<file path="src/rtl/serial_adder_ctrl.sv">
// -----------------------------------------------------------------------------
// serial_adder_ctrl
//
// Bit-serial adder with handshake control. A START accepted in IDLE or FIN
// captures A, B and CIN. One operand bit per clock, LSB first, is then pushed
// through a single 1-bit full-adder cell. The N-bit result and carry-out are
// published together on the edge that processes the MSB. That edge enters FIN,
// where DONE is high for exactly one cycle.
//
// Timing: START accepted at edge 0 gives BUSY=1 after edges 0..N-1. After
// edge N, DONE=1, BUSY=0 and SUM/COUT are valid, so the latency is N+1 edges.
// START is honoured again in FIN, which allows back-to-back additions.
//
// Optional feature: define SERIAL_ADDER_OVF_EN to add output V. V is the
// signed two's-complement overflow, registered alongside SUM.
//
// Parameters
//   N      operand width in bits (2..32)
//
// Ports
//   CLK    in   1  system clock, rising edge active
//   RESET  in   1  asynchronous active-high reset
//   START  in   1  request a new addition
//   A      in   N  first operand (captured on accepted START)
//   B      in   N  second operand (captured on accepted START)
//   CIN    in   1  carry-in (captured on accepted START)
//   BUSY   out  1  high while the addition is in progress (RUN)
//   DONE   out  1  one-cycle pulse marking a new result (FIN)
//   SUM    out  N  result of the last completed addition
//   COUT   out  1  carry-out of the last completed addition
//   V      out  1  signed overflow of the last addition (SERIAL_ADDER_OVF_EN only)
// -----------------------------------------------------------------------------
module serial_adder_ctrl #(
    parameter int N = 8
) (
    input  logic         CLK,
    input  logic         RESET,
    input  logic         START,
    input  logic [N-1:0] A,
    input  logic [N-1:0] B,
    input  logic         CIN,
    output logic         BUSY,
    output logic         DONE,
    output logic [N-1:0] SUM,
    output logic         COUT
`ifdef SERIAL_ADDER_OVF_EN
    ,
    output logic         V
`endif
);

    localparam int CNT_W = (N > 1) ? $clog2(N) : 1;

    typedef enum logic [1:0] {
        IDLE = 2'd0,
        RUN  = 2'd1,
        FIN  = 2'd2
    } state_t;

    state_t             r_state;
    logic [N-1:0]       r_a;
    logic [N-1:0]       r_b;
    logic [N-1:0]       r_ps;
    logic               r_c;
    logic [CNT_W-1:0]   r_cnt;

    logic               w_sum_bit;
    logic               w_carry;
    logic               w_last;
    logic [N-1:0]       w_ps_next;

    // Single 1-bit full-adder cell.
    function automatic logic fa_sum(input logic x, input logic y, input logic c);
        return x ^ y ^ c;
    endfunction

    function automatic logic fa_carry(input logic x, input logic y, input logic c);
        return (x & y) | (x & c) | (y & c);
    endfunction

    assign w_sum_bit = fa_sum(r_a[0], r_b[0], r_c);
    assign w_carry   = fa_carry(r_a[0], r_b[0], r_c);
    assign w_last    = (r_cnt == CNT_W'(N - 1));
    // Partial sum fills from the MSB end. After N shifts, bit 0 of the result
    // sits at bit 0.
    assign w_ps_next = {w_sum_bit, r_ps[N-1:1]};

    always_ff @(posedge CLK or posedge RESET) begin
        if (RESET) begin
            r_state <= IDLE;
            r_a     <= '0;
            r_b     <= '0;
            r_ps    <= '0;
            r_c     <= 1'b0;
            r_cnt   <= '0;
            BUSY    <= 1'b0;
            DONE    <= 1'b0;
            SUM     <= '0;
            COUT    <= 1'b0;
`ifdef SERIAL_ADDER_OVF_EN
            V       <= 1'b0;
`endif
        end else begin
            case (r_state)
                IDLE, FIN: begin
                    if (START) begin
                        r_a     <= A;
                        r_b     <= B;
                        r_c     <= CIN;
                        r_ps    <= '0;
                        r_cnt   <= '0;
                        r_state <= RUN;
                        BUSY    <= 1'b1;
                        DONE    <= 1'b0;
                    end else begin
                        r_state <= IDLE;
                        BUSY    <= 1'b0;
                        DONE    <= 1'b0;
                    end
                end

                RUN: begin
                    // START is deliberately not examined here. A re-request
                    // during an addition has no effect on the addition.
                    r_a   <= r_a >> 1;
                    r_b   <= r_b >> 1;
                    r_ps  <= w_ps_next;
                    r_c   <= w_carry;
                    r_cnt <= r_cnt + CNT_W'(1);
                    if (w_last) begin
                        // Publish only on completion, so SUM/COUT never show
                        // partial results.
                        SUM     <= w_ps_next;
                        COUT    <= w_carry;
`ifdef SERIAL_ADDER_OVF_EN
                        // r_c is the carry into bit N-1 at this step.
                        V       <= r_c ^ w_carry;
`endif
                        r_state <= FIN;
                        BUSY    <= 1'b0;
                        DONE    <= 1'b1;
                    end
                end

                default: begin
                    r_state <= IDLE;
                    BUSY    <= 1'b0;
                    DONE    <= 1'b0;
                end
            endcase
        end
    end

endmodule

</file>
<file path="config.mk">
export PLATFORM = asap7
export DESIGN_NAME = serial_adder_ctrl
export DESIGN_NICKNAME = d
export VERILOG_FILES = /design/src/rtl/serial_adder_ctrl.sv
export SDC_FILE = /design/constraint.sdc
export NUM_CORES = 1
export LEC_CHECK = 0
export ABC_AREA = 1
export BUFFER_PORTS_ARGS = -buffer_cell BUFx2_ASAP7_75t_R
export CAP_MARGIN = 20
export CORE_UTILIZATION = 50
export CORNER = TC
export CTS_BUF_LIST = BUFx4_ASAP7_75t_R
export DETAILED_ROUTE_END_ITERATION = 7
export GPL_ROUTABILITY_DRIVEN = 0
export PLACE_DENSITY = 0.79
export SYNTH_ARGS = -nofsm -noshare
export SYNTH_HDL_FRONTEND = slang
export SYNTH_SLANG_ARGS = --single-unit
</file>
<file path="constraint.sdc">
# times in ps, capacitances in fF
create_clock -name CLK -period 695 [get_ports CLK]
set_clock_uncertainty 5 [all_clocks]
set_input_delay 34.75 -clock CLK [delete_from_list [all_inputs] [get_ports CLK]]
set_output_delay 34.75 -clock CLK [all_outputs]
set_load 2 [all_outputs]
</file>
<file path="asap7_excerpts/config.mk">
# Some lines of asap7/config.mk
# A value set with ?= is a default, which the design's own settings replace.
export DONT_USE_CELLS          = *x1p*_ASAP7* *xp*_ASAP7*
export DONT_USE_CELLS          += SDF* ICG*
export PLACE_DENSITY ?= 0.60
export MIN_ROUTING_LAYER       ?= M2
export MIN_CLK_ROUTING_LAYER   ?= M4
export MAX_ROUTING_LAYER       ?= M7
</file>
<file path="asap7_excerpts/tech.lef">
# Some lines of asap7/lef/asap7_tech_1x_201209.lef
LAYER M1
  TYPE ROUTING ;
  DIRECTION VERTICAL ;
  PITCH 0.036 ;
  WIDTH 0.018 ;
END M1
LAYER M2
  TYPE ROUTING ;
  DIRECTION HORIZONTAL ;
  WIDTH 0.018 ;
  PITCH 0.045 0.036 ;
END M2
LAYER M3
  TYPE ROUTING ;
  DIRECTION VERTICAL ;
  PITCH 0.036 ;
  WIDTH 0.018 ;
END M3
LAYER M4
  TYPE ROUTING ;
  DIRECTION HORIZONTAL ;
  PITCH 0.048 ;
  WIDTH 0.024 ;
END M4
LAYER M5
  TYPE ROUTING ;
  DIRECTION VERTICAL ;
  PITCH 0.048 ;
  WIDTH 0.024 ;
END M5
LAYER M6
  TYPE ROUTING ;
  DIRECTION HORIZONTAL ;
  PITCH 0.064 ;
  WIDTH 0.032 ;
END M6
LAYER M7
  TYPE ROUTING ;
  DIRECTION VERTICAL ;
  PITCH 0.064 ;
  WIDTH 0.032 ;
  TYPE ROUTING ;
  DIRECTION VERTICAL ;
END M7
# Some lines of asap7/lef/asap7sc7p5t_28_R_1x_220121a.lef
SITE asap7sc7p5t
  CLASS CORE ;
  SIZE 0.054 BY 0.270 ;
END asap7sc7p5t
</file>
<file path="asap7_excerpts/setRC.tcl">
# Some lines of asap7/setRC.tcl
# kohm/um and fF/um, for estimates until the routed wires are extracted.
set_layer_rc -layer M2 -resistance 4.62311E-02 -capacitance 1.84542E-01
set_layer_rc -layer M3 -resistance 3.63251E-02 -capacitance 1.53955E-01
set_layer_rc -layer M4 -resistance 2.03083E-02 -capacitance 1.89434E-01
set_layer_rc -layer M5 -resistance 1.93005E-02 -capacitance 1.71593E-01
set_layer_rc -layer M6 -resistance 1.18619E-02 -capacitance 1.76146E-01
set_layer_rc -layer M7 -resistance 1.25311E-02 -capacitance 1.47030E-01
set_wire_rc -signal -resistance 3.23151E-02 -capacitance 1.73323E-01
set_wire_rc -clock -resistance 5.13971E-02 -capacitance 1.44549E-01
</file>
<file path="asap7_excerpts/cells.lib">
/* An excerpt, not the whole library; the values are those that the flow read. Cells: for some kinds
   of gate, the type with the most total area after synthesis. Some cells of the worst setup path
   after layout are included. Delay tables are given for some arcs of that path, cut to the rows and
   columns near its slews and loads. Where several tables fit an arc's edges, the slowest sets its
   delay; tables that set no delay on this path are left out. The other tables are samples, cut to
   their first index points. Units and nominal conditions, the same in each file, are given once.
   Other cells, attributes and tables are omitted. */
/* asap7/lib/NLDM/asap7sc7p5t_AO_RVT_TT_nldm_211120.lib.gz */
library (asap7sc7p5t_AO_RVT_TT_nldm_211120) {
  delay_model : table_lookup;
  capacitive_load_unit (1,ff);
  leakage_power_unit : "1pW";
  time_unit : "1ps";
  voltage_unit : "1V";
  nom_temperature : 25;
  nom_voltage : 0.7;
  operating_conditions (PVT_0P7V_25C) {
    process : 1;
    temperature : 25;
    voltage : 0.7;
  }
  cell (AOI22x1_ASAP7_75t_R) {
    area : 0.1458;
    leakage_power () {
      value : 176.342;
    }
    pin (Y) {
      direction : output;
      function : "(!A1 * !B1) + (!A1 * !B2) + (!A2 * !B1) + (!A2 * !B2)";
    }
    pin (A1) {
      direction : input;
      capacitance : 1.07125;
    }
    pin (A2) {
      direction : input;
      capacitance : 1.20547;
    }
    pin (B1) {
      direction : input;
      capacitance : 0.977455;
    }
    pin (B2) {
      direction : input;
      capacitance : 1.12135;
    }
  }
}
/* asap7/lib/NLDM/asap7sc7p5t_INVBUF_RVT_TT_nldm_220122.lib.gz */
library (asap7sc7p5t_INVBUF_RVT_TT_nldm_211120) {
  lu_table_template (delay_template_7x7_x1) {
    variable_1 : input_net_transition;
    variable_2 : total_output_net_capacitance;
  }
  cell (INVx1_ASAP7_75t_R) {
    area : 0.04374;
    leakage_power () {
      value : 51.1588;
    }
    pin (Y) {
      direction : output;
      function : "!A";
      timing () {
        related_pin : "A";
        timing_sense : negative_unate;
        timing_type : combinational;
        cell_fall (delay_template_7x7_x1) {
          index_1 ("40, 80");
          index_2 ("1.44, 2.88, 5.76");
          values ( \
            "17.8226, 24.5832, 35.049", \
            "23.7179, 33.1966, 47.1425" \
          );
        }
      }
    }
    pin (A) {
      direction : input;
      capacitance : 0.619928;
    }
  }
}
/* asap7/lib/NLDM/asap7sc7p5t_OA_RVT_TT_nldm_211120.lib.gz */
library (asap7sc7p5t_OA_RVT_TT_nldm_211120) {
  lu_table_template (delay_template_7x7_x1) {
    variable_1 : input_net_transition;
    variable_2 : total_output_net_capacitance;
  }
  cell (OAI22x1_ASAP7_75t_R) {
    area : 0.1458;
    pin (Y) {
      direction : output;
      function : "(!A1 * !A2) + (!B1 * !B2)";
      timing () {
        related_pin : "A1";
        timing_sense : negative_unate;
        timing_type : combinational;
        when : "(!A2 * B1 * !B2)";
        cell_rise (delay_template_7x7_x1) {
          index_1 ("80, 160, 320");
          index_2 ("0.72, 1.44");
          values ( \
            "22.01, 26.8307", \
            "28.9376, 35.2541", \
            "38.9351, 46.9766" \
          );
        }
      }
    }
    pin (A1) {
      direction : input;
      capacitance : 1.07027;
    }
    pin (A2) {
      direction : input;
      capacitance : 1.2082;
    }
    pin (B1) {
      direction : input;
      capacitance : 0.978748;
    }
    pin (B2) {
      direction : input;
      capacitance : 1.12179;
    }
  }
}
/* asap7/lib/NLDM/asap7sc7p5t_SEQ_RVT_TT_nldm_220123.lib */
library (asap7sc7p5t_SEQ_RVT_TT_nldm_220123) {
  lu_table_template (delay_template_7x7) {
    variable_1 : input_net_transition;
    variable_2 : total_output_net_capacitance;
  }
  power_lut_template (passive_power_template_7x1) {
    variable_1 : input_transition_time;
  }
  cell (DFFASRHQNx1_ASAP7_75t_R) {
    area : 0.37908;
    leakage_power () {
      value : 288.555;
    }
    pin (QN) {
      direction : output;
      function : "IQN";
      timing () {
        related_pin : "CLK";
        timing_sense : non_unate;
        timing_type : rising_edge;
        cell_rise (delay_template_7x7) {
          index_1 ("20, 40");
          index_2 ("1.44, 2.88, 5.76");
          values ( \
            "61.5683, 70.0939, 84.197", \
            "67.1315, 75.668, 89.7751" \
          );
        }
      }
    }
    pin (CLK) {
      direction : input;
      capacitance : 0.462899;
      internal_power () {
        when : "(!D * !RESETN * !SETN * !QN)";
        rise_power (passive_power_template_7x1) {
          index_1 ("5, 10");
          values ( \
            "0.267014, 0.264108" \
          );
        }
      }
    }
    pin (D) {
      direction : input;
      capacitance : 0.561679;
    }
    pin (RESETN) {
      direction : input;
      capacitance : 0.73979;
    }
    pin (SETN) {
      direction : input;
      capacitance : 1.07945;
    }
    ff (IQN,IQNN) {
      clear : "!SETN";
      clocked_on : "CLK";
      next_state : "!D";
      preset : "!RESETN";
    }
  }
}
/* asap7/lib/NLDM/asap7sc7p5t_SIMPLE_RVT_TT_nldm_211120.lib.gz */
library (asap7sc7p5t_SIMPLE_RVT_TT_nldm_211120) {
  lu_table_template (delay_template_7x7_x1) {
    variable_1 : input_net_transition;
    variable_2 : total_output_net_capacitance;
  }
  power_lut_template (power_template_7x7_x1) {
    variable_1 : input_transition_time;
    variable_2 : total_output_net_capacitance;
  }
  cell (NAND2x1_ASAP7_75t_R) {
    area : 0.08748;
    leakage_power () {
      value : 91.2355;
    }
    pin (Y) {
      direction : output;
      function : "(!A) + (!B)";
      internal_power () {
        related_pin : "B";
        rise_power (power_template_7x7_x1) {
          index_1 ("5, 10");
          index_2 ("0.72, 1.44, 2.88");
          values ( \
            "0.193895, 0.201608, 0.207855", \
            "0.186267, 0.19231, 0.1993" \
          );
        }
      }
    }
    pin (A) {
      direction : input;
      capacitance : 0.990183;
    }
    pin (B) {
      direction : input;
      capacitance : 0.990331;
    }
  }
  cell (NAND2x2_ASAP7_75t_R) {
    area : 0.1458;
    pin (Y) {
      direction : output;
      function : "(!A) + (!B)";
      timing () {
        related_pin : "B";
        timing_sense : negative_unate;
        timing_type : combinational;
        cell_fall (delay_template_7x7_x1) {
          index_1 ("160, 320");
          index_2 ("11.52, 23.04");
          values ( \
            "56.6255, 83.0097", \
            "72.6383, 109.152" \
          );
        }
      }
    }
    pin (A) {
      direction : input;
      capacitance : 1.92205;
    }
    pin (B) {
      direction : input;
      capacitance : 2.03952;
    }
  }
}
</file>
# Use of the excerpt's cells after synthesis
# synth_cells_by_type
cell_type,n,total_area_um2
DFFASRHQNx1,38,14.405
NAND2x1,43,3.762
AOI22x1,15,2.187
INVx1,40,1.750
OAI22x1,10,1.458
NAND2x2,3,0.437
other types (15),41,4.928
total,190,28.927

# Worst setup path after layout, arc by arc
# Extracted parasitics: loads include the wires, and delays are computed at the effective capacitance, not at the whole load.
# layout_launch
kind,register to register
launch_clock_arrival_ps,54.8
# layout_arcs
cell_type,pins,edges,input_wire_delay_ps,input_slew_ps,output_load_fF,arc_delay_ps,t_out_ps
DFFASRHQNx1,CLK->QN,rise->rise,0.0,21.2,4.69,79.1,133.9
INVx1,A->Y,rise->fall,0.4,56.8,1.67,21.5,155.7
NAND2x1,B->Y,fall->rise,0.1,24.5,26.77,117.1,272.9
NAND2x2,B->Y,rise->fall,3.6,254.6,12.23,67.6,344.1
OAI22x1,A1->Y,fall->rise,0.9,91.0,0.98,24.8,369.8
# layout_capture
t_arrival_ps,370.0
required_ps,723.6
setup_slack_ps,353.6

==> summary.md <==
| Metric | Value |
|---|---|
| Status | completed |
| M4 Use GR | 2.60% |
| Area Overhead vs Synth | 23.0% |
| HP Class | in -> reg |
| Setup crit start kind | flop |
| Leak | between 15 and 20 nW |
| Largest net degree at the start of global routing | 39 |
| Endpoints failing setup | 0 |
| Maximum vdd ir drop | ~0.0016 V |
| Die area | 92.3 um^2 |
| Slew Limit Fails | 0 |
| Post-synthesis cell count | 190 |
| Row Count | 27 |
| Synthesized-area fraction occupied by adder cells | 0.706% |
| Critical Path Fanout Max | 21 |
| Clock transition at the registers of the reported paths | 22 ps |
| Buffer depth of the longest clock path | 2 |
| GR Util M2 | 14.6% |
| Most common cell after layout, fill and taps aside | BUFx2 |
| Placed Instance Area | 33.6 um^2 |
| Placed Cells | 303 |
| Root buffer cell | BUFx4 |
| Fill count | between 300 and 400 |
| PostCTS Resize Cnt | 0 |
| Unrepaired setup endpoints after global routing | false |
| Post-synthesis sequential area ratio | approximately 50% |
| Num CTS Buffers | 5 |
| Worst skew pair latency | around 55 ps |
| WL M2 | 168 um |
| Fmax | roughly 2.9 GHz |
| Most frequent cells in the layout | 47 x BUFx2, 43 x NAND2x1, 40 x INVx1 |
| WS Path Type | reg -> reg |
| Post-synthesis cell type count | 21 |
| Routed WL | roughly 450 um |
| Final Instance Area | 35.6 um^2 |
| Syn. warnings | 1 |
| # diodes | 0 |
| Port Buffer Count | 30 |
| Period utilization | 49.1% |
| DRC | 0 |
| Core area | between 50 and 60 um^2 |
| First-pass GRT wire length | between 700 and 800 um |
| TNS Setup | 0 ps |
| CTS HTree Levels | 2 |
| Antenna-violating nets left | 0 |
| Min-delay src | B[3] |
| DP Wirelength | 314 um |
| Simple-gate share of the synthesized area | 22.5% |
| WL/cell | 1.37 um |
| WL M4 | 33 um |
| Worst EP arrival | 370 ps |
| Synthesized area per cell | 0.152 um^2 |
| Ports | 31 |
| Number of global-route vias before repair | 1759 |
| Worst-margin pin slew | roughly 250 ps |
| Post-route total power | 0.319 mW |
| Reg-to-reg startpoint | r_state[0] |
| Pwr Density | 8960 nW/um^2 |
| Largest family of logic cells by synthesized area | simple AND/OR/NAND/NOR gates |
| CTS tree | built |
| Drt initial violations | 63 |
| XOR/XNOR share of the synthesized area | less than 1% |
| Max Cap Violations | 0 |
| Crit path required time | 724 ps |
| Flops & latches, synth | 38 |
| Post-layout min period | 341 ps |
| Vias per cell | around 5.6 |
| Nets | just under 300 |
| Max-Slew Margin vs Limit | 20.4% |
| Layout cell share with drive strength beyond 1 | about a quarter |
| Die Span Y | roughly 9.6 um |
| Complex-gate fraction of the synthesized area | 17.0% |
| GRT Max-Usage Layer | M2 |
| Via count | 1821 |
| Initial Utilization | between 50% and 60% |
| M3 Usage GRT | between 10% and 20% |
| WL M3 | 223 um |
| Gr usage total | 6.72% |
| Synth Cell Area | 28.9 um^2 |
| CP Launch Point | r_state[0] |
| Drt pass-1 iters | 2 |
| Hold Vio Cnt, Final | 0 |
| Die X | 9.61 um |
| Non-Filler Instances | 328 |
| GRT overflow | 0 |
| TritonCTS Sinks | 38 |
| Critical Path End Type | flop |
## sequential cells by signal, indices dropped and copies added (netlist names)
signal	cells
DONE	1
SUM	8
r_ps	7
r_b	8
r_a	8
COUT	1
r_cnt	3
r_state	1
r_c	1
## stage by stage
stage	utilization (%)	worst slack [ps]	hold WS [ps]
floorplan	-	451	32.9
global placement	61.0	366	51.4
detailed placement	61.0	360	51.5
CTS	64.6	357	5.78
global route	64.6	343	5.27
finish	64.6	354	6.47
## repair_timing
item,CTS,global route
hold buffers,17,0
setup endpoints to repair,0,0
setup buffers,0,0
endpoints found under the hold margin,17,0
## where the power goes
group | internal [mW] | total (mW) | switching [mW]
registers | 0.101 | 0.119 | 0.0179
logic | 0.0546 | 0.163 | 0.108
clock network | 0.0163 | 0.0371 | 0.0209
total | 0.172 | 0.319 | 0.147
## layout make-up
| type | count | area [um^2] | share of cell area [%] |
|---|---|---|---|
| sequential | 38 | 14.4 | 40.5 |
| tie | 38 | 1.66 | 4.67 |
| timing repair buffer | 48 | 3.51 | 9.88 |
| clock buffer | 6 | 0.612 | 1.72 |
| tap | 54 | 1.57 | 4.43 |
| clock inverter | 2 | 0.117 | 0.328 |
| inverter | 42 | 1.90 | 5.33 |
| multi-input combinational | 100 | 11.8 | 33.2 |
## logic make-up after synthesis
| kind of cell | Yosys count |
|---|---|
| adder cells (fa/ha/maj) | 1 |
| XOR/XNOR | 1 |
| AO/OA/AOI/OAI | 36 |
| flip-flops | 38 |
| other | 1 |
| AND/OR/NAND/NOR | 62 |
| buffers and inverters | 51 |
## critical path: stages, from the launching register on
cell and delay [ps]:
DFFASRHQNx1 79, INVx1 22, NAND2x1 117, NAND2x2 68, OAI22x1 25
## Yosys cell counts
cell,instances,area [um^2]
NOR2x2,2,0.292
INVx4,1,0.0875
AOI22x1,15,2.19
NAND2x2,3,0.437
NOR2x1,3,0.262
NOR3x1,1,0.160
XNOR2x2,1,0.160
INVx2,1,0.0583
AOI21x1,1,0.117
OAI21x1,9,1.05
BUFx6f,1,0.146
NAND3x1,10,1.60
OA21x2,1,0.102
BUFx2,4,0.292
OAI22x1,10,1.46
BUFx3,4,0.350
DFFASRHQNx1,38,14.4
FAx1,1,0.204
INVx1,40,1.75
TIEHIx1,1,0.0437
NAND2x1,43,3.76
## routing by layer
metal / vias up / share of wire, %
M7: - / 0
M6: 0 / 0
M5: 0 / 4.9
M4: 27 / 7.4
M3: 74 / 50
M2: 1005 / 38
M1: 715 / -
## final timing paths
kind                            to  slack, ps  depth (start not counted)
min in group asynchronous   SUM[1]         10                          3
max in group asynchronous   r_a[3]        644                          3
min                         r_b[3]          6                          4
min reg2reg                r_ps[1]         51                          1
max reg2reg                r_ps[3]        354                          4
max                        r_ps[3]        354                          4
(Power assumes the default switching activity.)
